**src/rtl/decode_stage.sv**
```systemverilog
// RISC-8 instruction-decode stage: cracks the IF/ID instruction, drives register
// file read addresses, detects load-use hazards and fills the ID/EX register.
module decode_stage (
  input  logic        clk,
  input  logic        reset_n,
  input  logic        id_valid,
  input  logic [15:0] id_instr,
  input  logic [7:0]  id_pc,
  input  logic        flush,
  output logic [2:0]  ra1,
  output logic [2:0]  ra2,
  input  logic [7:0]  rd1,
  input  logic [7:0]  rd2,
  output logic        id_stall,
  output logic        ex_valid,
  output logic [3:0]  ex_op,
  output logic [7:0]  ex_a,
  output logic [7:0]  ex_b,
  output logic [7:0]  ex_imm,
  output logic [2:0]  ex_wa,
  output logic        ex_we,
  output logic        ex_mem_rd,
  output logic        ex_mem_wr,
  output logic        ex_branch,
  output logic        ex_jump,
  output logic [2:0]  ex_rs1,
  output logic [2:0]  ex_rs2,
  output logic [7:0]  ex_pc,
  output logic        ex_illegal,
  output logic [7:0]  stall_count
);

  typedef enum logic [3:0] {
    OP_NOP  = 4'h0,
    OP_ADD  = 4'h1,
    OP_SUB  = 4'h2,
    OP_AND  = 4'h3,
    OP_OR   = 4'h4,
    OP_XOR  = 4'h5,
    OP_ADDI = 4'h6,
    OP_LD   = 4'h7,
    OP_ST   = 4'h8,
    OP_BEQ  = 4'h9,
    OP_JMP  = 4'hA
  } opcode_e;

  opcode_e    op;
  logic [2:0] rd, rs1, rs2;
  logic [5:0] imm6;
  logic       uses_rs1, uses_rs2;
  logic       dec_we, dec_mem_rd, dec_mem_wr, dec_branch, dec_jump, dec_illegal;
  logic       hz;

  assign op   = opcode_e'(id_instr[15:12]);
  assign rd   = id_instr[11:9];
  assign rs1  = id_instr[8:6];
  assign rs2  = id_instr[5:3];
  assign imm6 = id_instr[5:0];

  assign ra1 = rs1;
  assign ra2 = rs2;

  always_comb begin
    uses_rs1    = 1'b0;
    uses_rs2    = 1'b0;
    dec_we      = 1'b0;
    dec_mem_rd  = 1'b0;
    dec_mem_wr  = 1'b0;
    dec_branch  = 1'b0;
    dec_jump    = 1'b0;
    dec_illegal = 1'b0;
    case (op)
      OP_NOP: ;
      OP_ADD, OP_SUB, OP_AND, OP_OR, OP_XOR: begin
        uses_rs1 = 1'b1;
        uses_rs2 = 1'b1;
        dec_we   = 1'b1;
      end
      OP_ADDI: begin
        uses_rs1 = 1'b1;
        dec_we   = 1'b1;
      end
      OP_LD: begin
        uses_rs1   = 1'b1;
        dec_we     = 1'b1;
        dec_mem_rd = 1'b1;
      end
      OP_ST: begin
        uses_rs1   = 1'b1;
        uses_rs2   = 1'b1;
        dec_mem_wr = 1'b1;
      end
      OP_BEQ: begin
        uses_rs1   = 1'b1;
        uses_rs2   = 1'b1;
        dec_branch = 1'b1;
      end
      OP_JMP: dec_jump = 1'b1;
      default: dec_illegal = 1'b1;
    endcase
  end

  assign hz = id_valid & ex_valid & ex_mem_rd & (ex_wa != 3'd0) &
              ((uses_rs1 & (rs1 == ex_wa)) | (uses_rs2 & (rs2 == ex_wa)));
  assign id_stall = hz & ~flush;

  // Flush and bubble only clear validity/controls; data fields keep stale values.
  always_ff @(posedge clk or negedge reset_n) begin
    if (!reset_n) begin
      ex_valid   <= 1'b0;
      ex_op      <= '0;
      ex_a       <= '0;
      ex_b       <= '0;
      ex_imm     <= '0;
      ex_wa      <= '0;
      ex_we      <= 1'b0;
      ex_mem_rd  <= 1'b0;
      ex_mem_wr  <= 1'b0;
      ex_branch  <= 1'b0;
      ex_jump    <= 1'b0;
      ex_rs1     <= '0;
      ex_rs2     <= '0;
      ex_pc      <= '0;
      ex_illegal <= 1'b0;
    end else if (flush || hz) begin
      ex_valid   <= 1'b0;
      ex_we      <= 1'b0;
      ex_mem_rd  <= 1'b0;
      ex_mem_wr  <= 1'b0;
      ex_branch  <= 1'b0;
      ex_jump    <= 1'b0;
      ex_illegal <= 1'b0;
    end else begin
      ex_valid   <= id_valid;
      ex_op      <= op;
      ex_a       <= rd1;
      ex_b       <= rd2;
      ex_imm     <= {imm6[5], imm6[5], imm6};
      ex_wa      <= rd;
      ex_we      <= id_valid & dec_we & (rd != 3'd0);
      ex_mem_rd  <= id_valid & dec_mem_rd;
      ex_mem_wr  <= id_valid & dec_mem_wr;
      ex_branch  <= id_valid & dec_branch;
      ex_jump    <= id_valid & dec_jump;
      ex_rs1     <= rs1;
      ex_rs2     <= rs2;
      ex_pc      <= id_pc;
      ex_illegal <= id_valid & dec_illegal;
    end
  end

  always_ff @(posedge clk or negedge reset_n) begin
    if (!reset_n)
      stall_count <= '0;
    else if (id_stall && stall_count != 8'hFF)
      stall_count <= stall_count + 8'd1;
  end

endmodule
```
**config.mk**
```make
export PLATFORM = ihp-sg13g2
export DESIGN_NAME = decode_stage
export DESIGN_NICKNAME = d
export VERILOG_FILES = /design/src/rtl/decode_stage.sv
export SDC_FILE = /design/constraint.sdc
export NUM_CORES = 1
export LEC_CHECK = 0
export BUFFER_PORTS_ARGS = -buffer_cell sg13g2_buf_2
export CORE_MARGIN = 20
export CORE_UTILIZATION = 44
export CTS_CLUSTER_DIAMETER = 60
export DETAILED_ROUTE_END_ITERATION = 8
export PLACE_DENSITY = 0.77
export SYNTH_ARGS = -nofsm -noshare
export SYNTH_HDL_FRONTEND = slang
export SYNTH_SLANG_ARGS = --single-unit
```
**constraint.sdc**
```tcl
create_clock -name clk -period 1.1 [get_ports clk]
set_clock_uncertainty 0.05 [all_clocks]
set_input_delay 0.055 -clock clk [delete_from_list [all_inputs] [get_ports clk]]
set_output_delay 0.055 -clock clk [all_outputs]
set_load 0.02 [all_outputs]
```
==> key figures, run 1 <==
Flow run
  – Max Cap Viol: 0

Worst hold path
  – Hold EP: ex_mem_rd
  – Hold depth: 4
  – Hold Startpoint: id_instr[13]
  – Worst hold path class: input port to register

Floorplanning
  – Core Rows: 25
  – Initial Util: 0.463
  – Die area: 19400 µm²
  – # IOs: 111
  – Die Wd: 139 µm
  – N_taps: 0
  – CORE AREA: 9340 µm²
  – Die H: 139 µm

Final layout
  – Area growth syn-to-layout: 55.0%
  – Post-layout util: 0.717
  – Fin area: 6700 µm²
  – Final nets: 420
  – Proportion of layout cells with a drive suffix above 1: 0.423
  – Multi-input logic area: 1520 µm²
  – Fillers: 402
  – Register area: 2700 µm²
  – N_diodes: 0
  – Layout Cells excl Fill: 381

Worst setup path
  – Crit path required time: 1.17 ns
  – Startpoint types: register
  – CP Max Fanout: 8
  – WP buf/inv: 3
  – Reg2reg start: ex_wa[1]
  – Worst EP arrival: 1.43 ns
  – Cells on worst reg2reg path: 8
  – Crit path cell chain: xor2_1 -> nor4_2 -> a22oi_1 -> o21ai_1 -> buf_2 -> buf_16 -> buf_2 -> mux2_1
  – Slowest stage cell, crit path: dfrbpq_2
  – R2r setup slk: -0.26 ns
  – Crit-path max cell delay: 0.20 ns
  – CP Class: register to register
  – CP Capture Type: register
  – Most used cell along the critical path: buf_2
  – CP top delay family: buffers and inverters
  – R2R Path End: ex_b[0]

Power
  – Peak VDD IR: 6.65 mV
  – Leak: 226 nW
  – Total power: 4.37 mW
  – Power per cell area: 652 nW/µm²

Status
  – Failing checks: negative setup slack
  – Status: finished, violations left

Timing
  – Setup-failing EPs final: 56
  – Max transition margin: 0.907
  – Max-fanout violation count: 0
  – Post-route setup TNS: -11.64 ns
  – Setup repair after global routing missed its margin: yes
  – Final Hold Vio Count: 0
  – Worst-Margin Slew: 0.232 ns
  – Fin worst setup slack: -0.259 ns
  – Crit path time final: 1.36 ns
  – Period utilization: 1.24
  – Hold_ws: 0.0459 ns
  – Max-slew violations: 0
  – Fmax: 0.736 GHz

Global route
  – GRT Resource Usage Total: 0.0742
  – First-pass GRT wire length: 15.3 mm
  – Vias in the first global route: 2102
  – Largest net degree at the start of global routing: 9
  – Grt ovf: 0
  – Initial antenna violation count: 0

Placement
  – Port buffer count: 110
  – Placed cell count: 321
  – DP Wirelength: 7.84 mm
  – Placer Congestion: 0.564
  – Placed Area: 5600 µm²
  – Pre-CTS setup slack: -0.215 ns

Detailed routing
  – DR pass1 iterations: 4
  – Routed vias: 2011
  – 1st-iter DRT viols: 104
  – Routed wl Metal4: 448 µm
  – DR DRC count: 0
  – WL Metal2: 6.11 mm
  – Metal3 routed WL: 4.18 mm
  – Post-route ant nets: 0
  – Vias per cell: 5.28
  – WL final: 10.7 mm
  – Wirelength per Cell: 28.2 µm

CTS
  – CTS Root Cell: buf_4
  – CTS Sinks: 55
  – Clock-pin slew on the worst setup and hold paths: 0.05 ns
  – # H-tree levels: 3
  – Clk buf depth: 2
  – Clock tree from TritonCTS: done
  – Clock buffer count from CTS: 9
  – Skew-Pair Late Insertion Delay: 0.24 ns

Yosys
  – Sequential cell area fraction in the yosys report: 0.623
  – Synth top area cells: dfrbpq_1, mux2_1, xor2_1, buf_8, buf_1
  – Syn avg cell area: 24.4 µm²
  – Yosys reg bits: 55
  – Unique masters post-synth: 26
  – Cells after Synth: 177
  – Main synth FF type: dfrbpq_1
  – Mapped Nets: 221
  – Cell with the most instances after synthesis: dfrbpq_1
  – Syn. warnings: 1
  – Synth top cells by count: dfrbpq_1, mux2_1, buf_1, xor2_1, nor3_1
  – Cell Area, Synth: 4320 µm²
  – Share of the synthesized area in the top cell type: 0.623
  – Yosys top cell by area: dfrbpq_1
worst max-delay path by stage:
stage                         from         to  slack (ns)  cells past startpoint
after floorplan           ex_wa[1]  ex_imm[5]       -0.12                      7
after global placement    ex_wa[1]    ex_a[5]       -0.15                      7
after detailed placement  ex_wa[1]    ex_a[7]       -0.21                      7
after CTS                 ex_wa[1]    ex_a[4]       -0.20                      8
after global routing      ex_wa[1]    ex_a[4]       -0.29                      8
final                     ex_wa[1]    ex_b[0]       -0.26                      8
power breakdown:
group          internal (mW)  switching [mW]
sequential              2.83          0.0566
clock                  0.365           0.412
combinational          0.385           0.317
total                   3.58           0.785
per-layer routing:
metal	up-vias	part of all wire	track usage
Metal4	0	0.042	0.00289
Metal1	1061	-	-
Metal5	-	0	0
Metal3	49	0.39	0.100
Metal2	901	0.57	0.208
kinds of logic after synthesis:
group	Yosys count	synth area share
and+or+nand+nor	38	0.0919
DFF	55	0.623
muxes	42	0.176
buffers and inverters	22	0.0508
AOI/OAI and AO/OA	9	0.0210
xor gates and xnor gates	11	0.0369
layout by cell type (no fill, tap or decap), types with 2 or more instances in the layout:
cell / instances
buf_2: 122
dfrbpq_1: 52
buf_1: 48
mux2_1: 42
dlygate4sd3_1: 32
xor2_1: 11
buf_4: 9
nor3_2: 8
inv_1: 6
nor4_2: 6
buf_16: 6
nand2_1: 4
nand4_1: 3
o21ai_1: 3
dfrbpq_2: 3
buf_8: 3
or3_1: 2
or2_1: 2
a21oi_1: 2
and2_1: 2
nor2_2: 2
nor2_1: 2
nand3_1: 2
a21o_1: 2
sequential cells by signal, summed over array words and instances, names as in the netlist:
name         cells
ex_pc            8
ex_valid         1
ex_mem_wr        1
ex_illegal       1
stall_count      8
ex_a             8
ex_b             8
ex_we            1
ex_mem_rd        1
ex_jump          1
ex_wa            3
ex_op            4
ex_rs1           3
ex_imm           6
ex_branch        1
timing repair:
item,in CTS,in global routing
setup buffers,10,2
hold buffers,32,0
gates resized for setup,26,6
hold endpoints to repair,35,0
pin swaps,17,9
setup endpoints to repair,56,56
area by class of cell:
cell class              instances  share of cell area
clock buffers                  15              0.0260
clock inverters                 1            0.000812
inverters                       5             0.00406
multi-input cells             100               0.226
flip-flops and latches         55               0.403
repair buffers                205               0.340
worst min-delay path: cells and delay by family:
kind,cells,cell delay [ns]
buffers and inverters,2,0.15
and+or+nand+nor,2,0.09
(Power assumes the default switching activity.)
==> run 2, diff against run 1 <==
==> config.mk (replaced) <==
export PLATFORM = ihp-sg13g2
export DESIGN_NAME = decode_stage
export DESIGN_NICKNAME = d
export VERILOG_FILES = /design/src/rtl/decode_stage.sv
export SDC_FILE = /design/constraint.sdc
export NUM_CORES = 1
export LEC_CHECK = 0
export CORE_MARGIN = 20
export CORE_UTILIZATION = 55
export CTS_CLUSTER_DIAMETER = 60
export DETAILED_ROUTE_END_ITERATION = 8
export DONT_BUFFER_PORTS = 1
export PLACE_DENSITY = 0.85
export SYNTH_ARGS = -nofsm -noshare
export SYNTH_HDL_FRONTEND = slang
export SYNTH_SLANG_ARGS = --single-unit
==> key figures, run 2 (same netlist as run 1, synthesis figures left out) <==
Detailed routing
  – Routed vias: 1713 (-15%)
  – WL Metal2: 5.68 mm (-7.1%)
  – Post-route ant nets: 0 (unchanged)
  – 1st-iter DRT viols: 132 (+27%)
  – Routed wl Metal4: 293 µm (-35%)
  – Wirelength per Cell: 37.7 µm (+34%)
  – DR DRC count: 0 (unchanged)
  – Metal3 routed WL: 3.87 mm (-7.4%)
  – Vias per cell: 6.56 (+24%)
  – WL final: 9.84 mm (-8.3%)
  – Uppermost routed layer: Metal4
  – DR pass1 iterations: 4 (unchanged)

Floorplanning
  – Initial Util: 0.589 (+0.126)
  – # IOs: 111 (unchanged)
  – CORE AREA: 7340 µm² (-21%)
  – Core Rows: 22 (-12%)
  – Die Wd: 129 µm (-7.5%)
  – N_taps: 0 (unchanged)
  – Die H: 129 µm (-7.5%)
  – Die area: 16600 µm² (-14%)

Worst setup path
  – Crit path required time: 1.17 ns (about the same)
  – CP Max Fanout: 6 (-2)
  – Worst EP arrival: 1.46 ns (+0.03 ns)
  – CP Capture Type: register
  – Startpoint types: register
  – CP Class: register to register

Status
  – Status: finished, violations left
  – Failing checks: negative hold slack, negative setup slack

Final layout
  – Final nets: 300 (-29%)
  – Area growth syn-to-layout: 29.3%
  – Proportion of layout cells with a drive suffix above 1: 0.172 (-0.250)
  – Layout Cells excl Fill: 261 (-31%)
  – Most frequent cells in the layout: dfrbpq_1, dlygate4sd3_1, mux2_1
  – Post-layout util: 0.761 (+0.0440)
  – Commonest non-fill, non-tap cell in the layout: dfrbpq_1
  – Fin area: 5590 µm² (-17%)
  – N_diodes: 0 (unchanged)

Timing
  – Crit path time final: 1.39 ns (+0.0302 ns)
  – Final Hold Vio Count: 55 (+55)
  – Fmax: 0.720 GHz (-2.2%)
  – Period utilization: 1.26 (+0.0275)
  – Max-fanout violation count: 0 (unchanged)
  – Worst-Margin Slew: 0.345 ns (+0.113 ns)
  – Hold_ws: -0.130 ns (-0.175 ns)
  – Fin worst setup slack: -0.289 ns (-0.0302 ns)
  – Max transition margin: 0.862 (-0.0449)
  – Setup-failing EPs final: 56 (unchanged)
  – Max-slew violations: 0 (unchanged)
  – Setup repair after global routing missed its margin: yes

CTS
  – CTS Sinks: 55 (unchanged)
  – # H-tree levels: 3 (unchanged)
  – CTS Root Cell: buf_4
  – Clock buffer count from CTS: 9 (unchanged)
  – Clock-pin slew on the worst setup and hold paths: 0.05 ns (about the same)
  – Hold_buf cts: 44 (+38%)
  – Clk buf depth: 2 (unchanged)
  – Clock tree from TritonCTS: done
  – Skew-Pair Late Insertion Delay: 0.23 ns (about the same)

Placement
  – DP Wirelength: 6.73 mm (-14%)
  – Port buffer count: 0 (-100%)
  – Placed Area: 4470 µm² (-20%)
  – Placed cell count: 190 (-41%)
  – Placer Congestion: 0.589 (+4.4%)

Flow run
  – Max Cap Viol: 0 (unchanged)

Global route
  – First-pass GRT wire length: 14.0 mm (-8.5%)
  – Vias in the first global route: 1733 (-18%)
  – Initial antenna violation count: 0 (unchanged)
  – GRT Resource Usage Total: 0.0815 (+0.00736)
  – Grt ovf: 0 (unchanged)
  – Largest net degree at the start of global routing: 56 (+47)

Worst hold path
  – Worst hold path class: input port to asynchronous set/reset pin

Power
  – Peak VDD IR: 5.24 mV (-21%)
  – Leak: 165 nW (-27%)
  – Power per cell area: 743 nW/µm² (+14%)
[run 2: changes by cell type in the layout (fill, tap and decap cells not counted), moves of 2 or more]
cell           change
buf_1             -19
buf_16             -6
buf_2            -115
buf_4              +2
buf_8              +6
dlygate4sd3_1     +12
[run 2: worst paths after layout]
kind	cells past startpoint	slack, ns	from	to
max	8	-0.29	ex_wa[1]	ex_op[1]
min	0	-0.13	reset_n	ex_pc[6]
max reg2reg	8	-0.29	ex_wa[1]	ex_op[1]
min reg2reg	1	0.27	stall_count[4]	stall_count[4]
max in group asynchronous	0	1.08	reset_n	ex_a[3]
min in group clk	3	0.04	id_instr[11]	ex_we
[run 2: worst max-delay path, cell delays in order, from the launching register on]
cell and delay [ns]:
dfrbpq_2 0.20, xor2_1 0.11, nor4_2 0.15, a22oi_1 0.12, buf_1 0.09, o21ai_1 0.12
buf_4 0.16, buf_2 0.10, mux2_1 0.16
[run 2: power breakdown]
group / internal [mW] / switching (mW) / total, mW
Clock: 0.366 / 0.423 / 0.789
Combinational: 0.244 / 0.131 / 0.375
Sequential: 2.83 / 0.159 / 2.99
[run 2: layout make-up]
| type | instances | area (µm²) |
|---|---|---|
| Multi-Input combinational cell | 100 | 1490 |
| Sequential cell | 55 | 2700 |
| Clock inverter | 1 | 5.44 |
| Inverter | 5 | 27.2 |
| Timing Repair Buffer | 85 | 1190 |
| Clock buffer | 15 | 174 |
| Fill cell | 246 | 1750 |
[run 2: per-stage QoR]
step	power [mW]	setup TNS (ns)	setup WS, ns
after floorplan	3.19	-5.30	-0.124
after global placement	3.24	-5.56	-0.139
after detailed placement	3.25	-9.04	-0.224
after CTS	4.15	-10.28	-0.252
after global routing	4.27	-18.28	-0.386
final	4.16	-13.19	-0.289
[run 2: per-layer routing]
metal | vias to the layer above | GRT usage
Metal3 | 46 | 0.111
Metal1 | 819 | -
Metal2 | 848 | 0.230
Metal5 | - | 0
Metal4 | 0 | 0.00116
[run 2: repair_timing]
action	in CTS	in global routing
hold endpoints to repair	102	55
setup buffers	11	5
endpoints found under the setup margin	56	56
cloned	0	0
resized for setup	14	8
pin swaps	9	7
==> run 3, diff against run 2 <==
--- a/config.mk
+++ b/config.mk
@@ -5,6 +5,7 @@
 export SDC_FILE = /design/constraint.sdc
 export NUM_CORES = 1
 export LEC_CHECK = 0
+export CORE_ASPECT_RATIO = 0.6
 export CORE_MARGIN = 20
 export CORE_UTILIZATION = 55
 export CTS_CLUSTER_DIAMETER = 60
==> key figures, run 3 (same netlist as run 1, synthesis figures left out) <==
Worst setup path
  – End of the critical path: ex_wa[2]
  – Crit path required time: 1.16 ns (about the same)
  – CP startpoint: ex_wa[1]
  – Cells on worst reg2reg path: 8 (unchanged)
  – Reg2reg start: ex_wa[1]
  – Startpoint types: register
  – CP Class: register to register
  – CP Max Fanout: 8 (+2)
  – CP Capture Type: register
  – Worst EP arrival: 1.57 ns (+0.11 ns)
  – R2R Path End: ex_wa[2]
  – R2r setup slk: -0.41 ns (-0.12 ns)

Timing
  – Fin worst setup slack: -0.408 ns (-0.119 ns)
  – Setup-failing EPs final: 57 (+1.8%)
  – Hold_ws: -0.131 ns (-0.00124 ns)
  – Period utilization: 1.37 (+0.108)
  – Setup repair after global routing missed its margin: yes
  – Max transition margin: 0.864 (+0.00169)
  – Crit path time final: 1.51 ns (+0.119 ns)
  – Final Hold Vio Count: 55 (unchanged)
  – Worst-Margin Slew: 0.341 ns (-0.00424 ns)
  – Max-slew violations: 0 (unchanged)
  – Fmax: 0.663 GHz (-7.9%)
  – Max-fanout violation count: 0 (unchanged)

Floorplanning
  – Die area: 16800 µm² (+1.4%)
  – Die Wd: 154 µm (+20%)
  – Die H: 109 µm (-16%)
  – N_taps: 0 (unchanged)
  – Initial Util: 0.589 (about the same)
  – Core Rows: 17 (-23%)
  – CORE AREA: 7340 µm² (about the same)
  – # IOs: 111 (unchanged)

Detailed routing
  – DR pass1 iterations: 4 (unchanged)
  – Vias per cell: 6.68 (+1.8%)
  – WL Metal2: 5.82 mm (+2.6%)
  – DR DRC count: 0 (unchanged)
  – Metal3 routed WL: 4.63 mm (+20%)
  – Post-route ant nets: 0 (unchanged)
  – WL final: 11.2 mm (+14%)
  – Routed vias: 1838 (+7.3%)
  – Wirelength per Cell: 40.6 µm (+7.8%)
  – 1st-iter DRT viols: 177 (+34%)
  – Routed wl Metal4: 718 µm (+150%)

Global route
  – Vias in the first global route: 1773 (+2.3%)
  – GRT Resource Usage Total: 0.0807 (-0.000896)
  – Largest net degree at the start of global routing: 56 (unchanged)
  – Initial antenna violation count: 0 (unchanged)
  – First-pass GRT wire length: 14.7 mm (+4.8%)
  – Grt ovf: 0 (unchanged)

CTS
  – # H-tree levels: 3 (unchanged)
  – Hold_buf cts: 42 (-4.5%)
  – CTS Root Cell: buf_4
  – Clk buf depth: 2 (unchanged)
  – Skew-Pair Late Insertion Delay: 0.23 ns (about the same)
  – Clock-pin slew on the worst setup and hold paths: 0.05 ns (about the same)
  – CTS Sinks: 55 (unchanged)
  – Clock tree from TritonCTS: done
  – Clock buffer count from CTS: 9 (unchanged)

Final layout
  – Most frequent cells in the layout: dfrbpq_1, mux2_1, dlygate4sd3_1
  – Post-layout util: 0.808 (+0.0471)
  – Layout Cells excl Fill: 275 (+5.4%)
  – Final nets: 314 (+4.7%)
  – Fillers: 218 (-11%)
  – Area growth syn-to-layout: 37.2%
  – N_diodes: 0 (unchanged)
  – Proportion of layout cells with a drive suffix above 1: 0.211 (+0.0385)
  – Commonest non-fill, non-tap cell in the layout: dfrbpq_1

Power
  – Leak: 154 nW (-6.7%)
  – Power per cell area: 711 nW/µm² (-4.3%)
  – Peak VDD IR: 10.9 mV (+110%)
  – Total power: 4.22 mW (+1.6%)

Worst hold path
  – Worst hold path class: input port to asynchronous set/reset pin

Placement
  – Placer Congestion: 0.597 (+1.5%)
  – Pre-CTS setup slack: -0.330 ns (-0.106 ns)
  – Port buffer count: 0 (unchanged)
  – DP Wirelength: 6.90 mm (+2.5%)
  – Placed cell count: 192 (+1.1%)

Status
  – Failing checks: negative hold slack, negative setup slack
  – Status: finished, violations left

Flow run
  – Max Cap Viol: 0 (unchanged)
## run 3: metal layers
metal   vias to the layer above  track usage  part of all wire
Metal5                        -            0                 0
Metal4                        0      0.00297             0.064
Metal3                       92        0.118              0.41
Metal2                      892        0.213              0.52
Metal1                      854            -                 -
## run 3: final cells by class
type / count / area [µm²] / area share
flip-flops and latches: 55 / 2700 / 0.455
multi-input cells: 100 / 1530 / 0.257
repair buffers: 99 / 1500 / 0.253
clock buffers: 15 / 174 / 0.0294
inverters: 5 / 27.2 / 0.00459
clock inverters: 1 / 5.44 / 0.000917
## run 3: critical path, cell delays in order (launching register included)
cell	delay, ns
dfrbpq_2	0.20
xor2_1	0.13
nor4_2	0.20
a22oi_1	0.16
o21ai_1	0.17
buf_2	0.15
buf_8	0.10
buf_16	0.08
mux2_1	0.16
## run 3: stage by stage
step	TNS, ns	instance area, µm²
2_1_floorplan	-5.30	4360
3_3_place_gp	-8.05	4490
3_5_place_dp	-12.43	4490
4_1_cts	-12.14	5720
5_1_grt	-22.16	5930
6_report	-19.63	5930
## run 3: worst min path at each step
stage	to	from	slack, ns
floorplan	ex_mem_wr	id_instr[12]	0.06
global placement	ra2[2]	id_instr[5]	0.06
detailed placement	ra2[2]	id_instr[5]	0.06
CTS	ex_a[1]	reset_n	-0.12
global route	ex_a[1]	reset_n	-0.14
finish	ex_a[1]	reset_n	-0.13
## run 3: where the power goes
part | switching (mW) | internal, mW
Clock | 0.410 | 0.365
Combinational | 0.163 | 0.290
Sequential | 0.159 | 2.83
## run 3: what timing repair did
item,CTS,global route
endpoints found under the hold margin,102,55
cloned,0,0
setup buffers,11,14
pin swaps,9,11
gates resized for setup,28,16
endpoints found under the setup margin,55,56
